File: config.mk
export PLATFORM = asap7
export DESIGN_NAME = lfsr_job_scheduler
export DESIGN_NICKNAME = d
export VERILOG_FILES = /design/src/rtl/lfsr_job_scheduler.sv
export SDC_FILE = /design/constraint.sdc
export NUM_CORES = 1
export LEC_CHECK = 0
export ABC_AREA = 1
export BUFFER_PORTS_ARGS = -buffer_cell BUFx2_ASAP7_75t_R
export CORE_ASPECT_RATIO = 1.1
export CORE_MARGIN = 1
export CORE_UTILIZATION = 54
export CORNER = BC
export CTS_BUF_LIST = BUFx8_ASAP7_75t_R
export CTS_CLUSTER_DIAMETER = 25
export DETAILED_ROUTE_END_ITERATION = 8
export HOLD_SLACK_MARGIN = 12.0
export PLACE_DENSITY = 0.84
export SYNTH_ARGS = -nofsm -noshare
export SYNTH_HDL_FRONTEND = slang
export SYNTH_SLANG_ARGS = --single-unit
export TNS_END_PERCENT = 5
File: constraint.sdc
# times in ps, capacitances in fF
create_clock -name clk -period 325 [get_ports clk]
set_input_delay 48.75 -clock clk [delete_from_list [all_inputs] [get_ports clk]]
set_output_delay 48.75 -clock clk [all_outputs]
set_load 1 [all_outputs]
File: src/rtl/lfsr_job_scheduler.sv
// lfsr_job_scheduler
// Round-robin scheduler that shares one configurable 8-bit LFSR engine
// among NREQ requesters. One job is in flight at a time. The result is
// returned with the id of the requester that submitted it.
`timescale 1ns/1ps
module lfsr_job_scheduler #(
   parameter  int NREQ  = 4,
   parameter  int CNT_W = 8,
   localparam int ID_W  = $clog2(NREQ)
) (
   input  logic                  clk,
   input  logic                  reset,
   input  logic [NREQ-1:0]       req_valid,
   output logic [NREQ-1:0]       req_ready,
   input  logic [NREQ*8-1:0]     req_seed,
   input  logic [NREQ*8-1:0]     req_tap,
   input  logic [NREQ*CNT_W-1:0] req_steps,
   output logic                  rsp_valid,
   input  logic                  rsp_ready,
   output logic [ID_W-1:0]       rsp_id,
   output logic [7:0]            rsp_data,
   output logic                  busy
);

   typedef enum logic [1:0] {
      S_IDLE = 2'd0,
      S_RUN  = 2'd1,
      S_DONE = 2'd2
   } state_t;

   state_t           state_reg;
   state_t           state_next;

   logic [7:0]       lfsr_reg;
   logic [7:0]       tap_reg;
   logic [CNT_W-1:0] cnt_reg;
   logic [ID_W-1:0]  id_reg;
   logic [ID_W-1:0]  ptr_reg;

   logic [7:0]       seed_arr  [NREQ];
   logic [7:0]       tap_arr   [NREQ];
   logic [CNT_W-1:0] steps_arr [NREQ];

   logic             grant_found;
   logic [ID_W-1:0]  grant_idx;
   logic             grant_en;
   logic [ID_W:0]    cand;
   logic             feedback;

   // Unpack the per-requester job fields and build the one-hot ready vector.
   generate
      for (genvar gi = 0; gi < NREQ; gi++) begin : g_req
         assign seed_arr[gi]  = req_seed[8*gi +: 8];
         assign tap_arr[gi]   = req_tap[8*gi +: 8];
         assign steps_arr[gi] = req_steps[CNT_W*gi +: CNT_W];
         assign req_ready[gi] = grant_en && (grant_idx == ID_W'(gi));
      end
   endgenerate

   // Next bit entering the shift register: parity of the tapped bits.
   assign feedback = ^(lfsr_reg & tap_reg);

   // Winner search: first valid requester after the last winner, wrapping.
   always_comb begin
      grant_found = 1'b0;
      grant_idx   = '0;
      cand        = '0;
      for (int k = 1; k <= NREQ; k++) begin
         cand = {1'b0, ptr_reg} + (ID_W+1)'(k);
         if (cand >= (ID_W+1)'(NREQ)) begin
            cand = cand - (ID_W+1)'(NREQ);
         end
         if (!grant_found && req_valid[cand[ID_W-1:0]]) begin
            grant_found = 1'b1;
            grant_idx   = cand[ID_W-1:0];
         end
      end
   end

   // FSM state register.
   always_ff @(posedge clk or posedge reset) begin
      if (reset) begin
         state_reg <= S_IDLE;
      end else begin
         state_reg <= state_next;
      end
   end

   // FSM next-state logic; zero-step jobs skip RUN and complete at accept.
   always_comb begin
      state_next = state_reg;
      case (state_reg)
         S_IDLE: begin
            if (grant_en) begin
               state_next = (steps_arr[grant_idx] == '0) ? S_DONE : S_RUN;
            end
         end
         S_RUN: begin
            if (cnt_reg == CNT_W'(1)) begin
               state_next = S_DONE;
            end
         end
         S_DONE: begin
            if (rsp_ready) begin
               state_next = S_IDLE;
            end
         end
         default: state_next = S_IDLE;
      endcase
   end

   // FSM outputs; grants are only offered in IDLE and never while in reset.
   always_comb begin
      grant_en  = (state_reg == S_IDLE) && grant_found && !reset;
      rsp_valid = (state_reg == S_DONE);
      busy      = (state_reg != S_IDLE);
   end

   // Job datapath: latch the winner's job at accept, step the LFSR in RUN.
   always_ff @(posedge clk or posedge reset) begin
      if (reset) begin
         lfsr_reg <= '0;
         tap_reg  <= '0;
         cnt_reg  <= '0;
         id_reg   <= '0;
         ptr_reg  <= ID_W'(NREQ-1);
      end else begin
         case (state_reg)
            S_IDLE: begin
               if (grant_en) begin
                  lfsr_reg <= seed_arr[grant_idx];
                  tap_reg  <= tap_arr[grant_idx];
                  cnt_reg  <= steps_arr[grant_idx];
                  id_reg   <= grant_idx;
                  ptr_reg  <= grant_idx;
               end
            end
            S_RUN: begin
               lfsr_reg <= {lfsr_reg[6:0], feedback};
               cnt_reg  <= cnt_reg - CNT_W'(1);
            end
            default: begin
            end
         endcase
      end
   end

   assign rsp_data = lfsr_reg;
   assign rsp_id   = id_reg;

endmodule
; ---- After elaboration in Yosys (flattened, before gate mapping)
; Index checks and enable logic that the tools add are counted.
[word_totals]
wordCells = 95
output_inout_bits = 16
input_bits = 103
reg_bits = 30
[classes]
reduce_logical = 22
eq_ne = 9
n_lt_le_gt_ge = 9
mux = 38
n_bitwise = 2
add_sub_neg = 9
[ops]
columns = cell, n
row1 = 2-to-1 mux 8 bit, 8
row2 = binary-select mux 8 bit (select 2 bit), 3
row3 = case mux 8 bit (2 select lines), 2
row4 = 2-to-1 mux 2 bit, 12
row5 = "greater-or-equal comparator 3 bit, second input constant", 5
row6 = "< comparator 2 x 3 -> 1 bit, second input constant", 4
row7 = logical AND 1 bit, 9
row8 = bitwise AND 8 bit, 1
row9 = binary-select mux 1 bit (select 2 bit), 4
row10 = "== test 8 x 1 -> 1 bit, second input constant", 1
row11 = logical NOT 8 bit, 1
row12 = 2-to-1 mux 1 bit, 8
row13 = XOR reduction 8 bit, 1
row14 = "subtractor 2 x 1 -> 2 bit, second input constant", 4
row15 = "subtractor 8 x 1 -> 8 bit, second input constant", 1
row16 = "adder 2 x 2 -> 3 bit, second input constant", 2
row17 = "== test 2 bit, second input constant", 3
row18 = case mux 2 bit (3 select lines), 1
row19 = "== test 2 x 1 -> 1 bit, second input constant", 2
row20 = logical NOT 1 bit, 4
row21 = logical NOT 2 bit, 2
row22 = "inequality test 2 bit, second input constant", 2
row23 = AND reduction 2 bit, 2
row24 = nonzero test 2 bit, 2
row25 = other kinds (5), 5

; ---- Depth between registers and ports, before layout
[logic_depth]
word_depth = 23
mapped_depth = 15
ltp_nobuf = 14

; ---- Least setup slack after synthesis
; OpenSTA, ideal clock, no wires.
[synth_path]
path_kind = register to output
startpoint = register ptr_reg[0]
endpoint = output port req_ready[0]
path_buffers = 1
slack_ps = 31.3
required_time_ps = 276.2
path_stages_with_launch = 12
t_arrival_ps = 244.9
path_cell_list = DFFASRHQNx1 INVx4 NOR2x2 OAI21x1 INVx2 NOR2x2 NOR2x1 OAI21x1 INVx2 NOR2x1 BUFx3 AND2x2
[synth_via]
elab_chain_len = 18
elab_cells_between_ends = 42
cone_classes = add/sub: 8 / order compare: 4 / mux: 20 / reduce/logical: 10
[synth_lines]
columns = item, line
row1 = from (decl), 38  ; logic [ID_W-1:0] ptr_reg;
row2 = from (signal assigned), 126  ; ptr_reg <= ID_W'(NREQ-1);
row3 = from (signal assigned), 135  ; ptr_reg <= grant_idx;
row4 = adder 2 x 1 -> 3 bit, 69  ; cand = {1'b0, ptr_reg} + (ID_W+1)'(k);
row5 = greater-or-equal comparator 3 bit / subtractor 2 x 1 -> 2 bit (equally long branches), "70, 71"
row6 = 2-to-1 mux 2 bit, 70  ; if (cand >= (ID_W+1)'(NREQ)) begin
row7 = binary-select mux 1 bit (select 2 bit), 73  ; if (!grant_found && req_valid[cand[ID_W-1:0]]) begin
row8 = 2-to-1 mux 1 bit (implied by the code), 73
row9 = 2-to-1 mux 1 bit, 73
row10 = logical NOT 1 bit, 73
row11 = logical AND 1 bit, 73
row12 = 2-to-1 mux 1 bit, 73
row13 = logical NOT 1 bit, 73
row14 = logical AND 1 bit, 73
row15 = 2-to-1 mux 1 bit, 73
row16 = logical NOT 1 bit, 73
row17 = logical AND 1 bit, 73
row18 = 2-to-1 mux 1 bit, 73
row19 = logical AND 1 bit (2 in series), 114  ; grant_en = (state_reg == S_IDLE) && grant_found && !reset;
row20 = logical AND 1 bit (*), 56  ; assign req_ready[gi] = grant_en && (grant_idx == ID_W'(gi));
row21 = to (decl), 14  ; output logic [NREQ-1:0] req_ready,
; Every way passes the cells marked *; elsewhere a longest branch is shown, timed or not. The select of a mux whose other input is x is not followed.

; ---- Final worst setup path
[layout_path]
startpoint = register ptr_reg[0]
endpoint = output port req_ready[1]
; The elaborated chain is that of the path after synthesis.

==> impl_metrics.toml <==
[outcome]
status = "finished, final reports clean"

[clock_tree]
numCtsBuffers = 5
cts_tree = "built"
h-tree-depth = 2
clkSlewWorstSetupHoldPaths_ps = 10
clock-sinks = 30
cts_buffer_depth = 2
clkLatencyLatePin_ps = 35
ctsHoldBuffers = 0
clockRootBuffer = "BUFx8"

[floorplanning]
dieArea_um2 = 127.6
start_util_pct = 56.09
ios = 119
num_rows = 35
die_h_um = 11.75
die_w_um = 10.86
core_um2 = 83.18

[timing]
period_needed_ps = 319.5
setup_viol = 0
hold_slack_ps = 38.79
relSlewSlack_pct = 75.92
fmax_ghz = 3.130
hold_viol = 0
rsz0062_at_grt = "yes"
slew_violations = 0
finalCritPeriodShare_pct = 98.32
fin_worst_skew_ps = 1.454
max_slew.worst_pin.slew_ps = 77.05

[layout]
fin_nets = 609
final_common_cell = "BUFx2"
drive_above_1_share_pct = 39.53
fillers = 435
postLayoutCellArea_um2 = 58.90
syn2layout_area_growth_pct = 26.25
final_cells = 576
layout_common_cells = "BUFx2, OAI21x1, NAND2x1, DFFASRHQNx1, TIEHIx1"
diodes = 0
fin_util_pct = 70.82

[yosys]
yosys-top-cells-area = "DFFASRHQNx1, OAI21x1, NAND2x1"
postSynth.asyncResetShare_pct = 100.0
ys.flop_type = "DFFASRHQNx1"
syn_inst = 355
post_synth.cell_area_avg_um2 = 0.1314
yosys_warnings = 1
ys_seq_elements = 30
yosysUniqueCellTypes = 31
yosysTopAreaCell = "DFFASRHQNx1"
yosysSeqAreaShare_pct = 24.38
synth_area_um2 = 46.66
synth_top_area_share_pct = 24.38

[critical_path]
crit_path_end_kind = "primary output"
crit_type = "reg -> out"
critPathLaunchType = "register"
crit_fanout = 12
cp.arrival_ps = 271
cp_data_required_time_ps = 276

[placed_design]
place_inst = 563
dp_hpwl_um = 879.8
port_buffers = 118
post_dp_cell_area_um2 = 57.37
place.gp.congestion = 0.5594

[flow_run]
drv_cap = 0

[drt]
firstDrtPassIters = 3
drt_iter0_drc = 57
wl_per_cell_um = 1.793
ant_nets = 0
routed-via-count = 3738
drc_errors = 0
routed_wl_um = 1033
vias_per_cell = 6.490

[global_route]
grt_overflow = 0
grt_pass1_wl_um = 1708
grt_pass1_vias = 3691
grtUsageTotal_pct = 10.09
grt_max_degree = 31

[min_path]
min_path_type = "reg -> reg"
-- kinds of logic after synthesis --
logic type	Yosys count	synth area share, %
AOI/OAI and AO/OA	145	36.34
xor gates and xnor gates	15	5.156
buffers and inverters	50	7.625
DFF	30	24.38
other	1	0.09375
and+or+nand+nor	114	26.41
-- cell type report --
type	instances	area [µm²]	area share, %
clock buffers	5	0.8748	1.485
clock inverters	2	0.08748	0.1485
inverters	33	1.560	2.649
multi-input cells	274	31.68	53.79
flip-flops and latches	30	11.37	19.31
well taps	70	2.041	3.465
tie cells	30	1.312	2.228
repair buffers	132	9.973	16.93
-- cells in the mapped netlist, types with 2 or more instances --
cell type	count
BUFx12f	3
INVx2	4
AO21x1	25
BUFx3	4
OA21x2	2
AOI22x1	15
XOR2x2	12
OAI21x1	61
NOR2x1	24
XNOR2x2	3
AND3x1	4
AO22x1	19
AOI21x1	22
AND2x2	6
INVx1	28
NAND2x1	42
NAND2x2	13
BUFx2	8
DFFASRHQNx1	30
BUFx6f	2
NOR2x2	18
-- routing by layer --
metal	vias to the layer above	wire length, µm	GRT usage (%)
M7	-	0	0
M6	0	0	0
M5	0	40	2.534
M4	42	136	4.880
M3	247	497	20.79
M2	1972	359	20.98
M1	1477	-	-
-- through the flow --
stage	worst slack [ps]	setup TNS (ps)
3_3_place_gp	10.02	0
3_5_place_dp	2.854	0
5_1_grt	-2.443	-2.443
2_1_floorplan	31.31	0
6_report	5.473	0
4_1_cts	0.6090	0
-- path summary, 6_finish.rpt --
check	startpoint	endpoint	slack, ps	cells after the start
worst max register to register	ptr_reg[1]	tap_reg[7]	24	11
min in group asynchronous	reset	cnt_reg[6]	45	3
worst max-delay path	ptr_reg[0]	req_ready[1]	5	11
worst min register to register	tap_reg[7]	tap_reg[7]	39	1
max in group asynchronous	reset	ptr_reg[0]	234	3
worst min-delay path	tap_reg[7]	tap_reg[7]	39	1
-- critical path, stage by stage (launching register included) --
cell and delay, ps:
DFFASRHQNx1 38, BUFx3 18, INVx4 12, NAND2x1 18
NAND2x1 10, OAI21x1 11, NAND2x2 14, OR2x2 26
NAND2x2 13, NOR2x2 28, AND2x2 27, BUFx2 14
-- repair_timing --
action,in CTS,in global routing
setup buffers,2,4
setup endpoints to repair,4,3
gates resized for setup,0,3
pin swaps,0,2
Power is left out: the tool's default activity adds up to more than one toggle a clock period on the data nets, which glitch-free logic cannot reach.
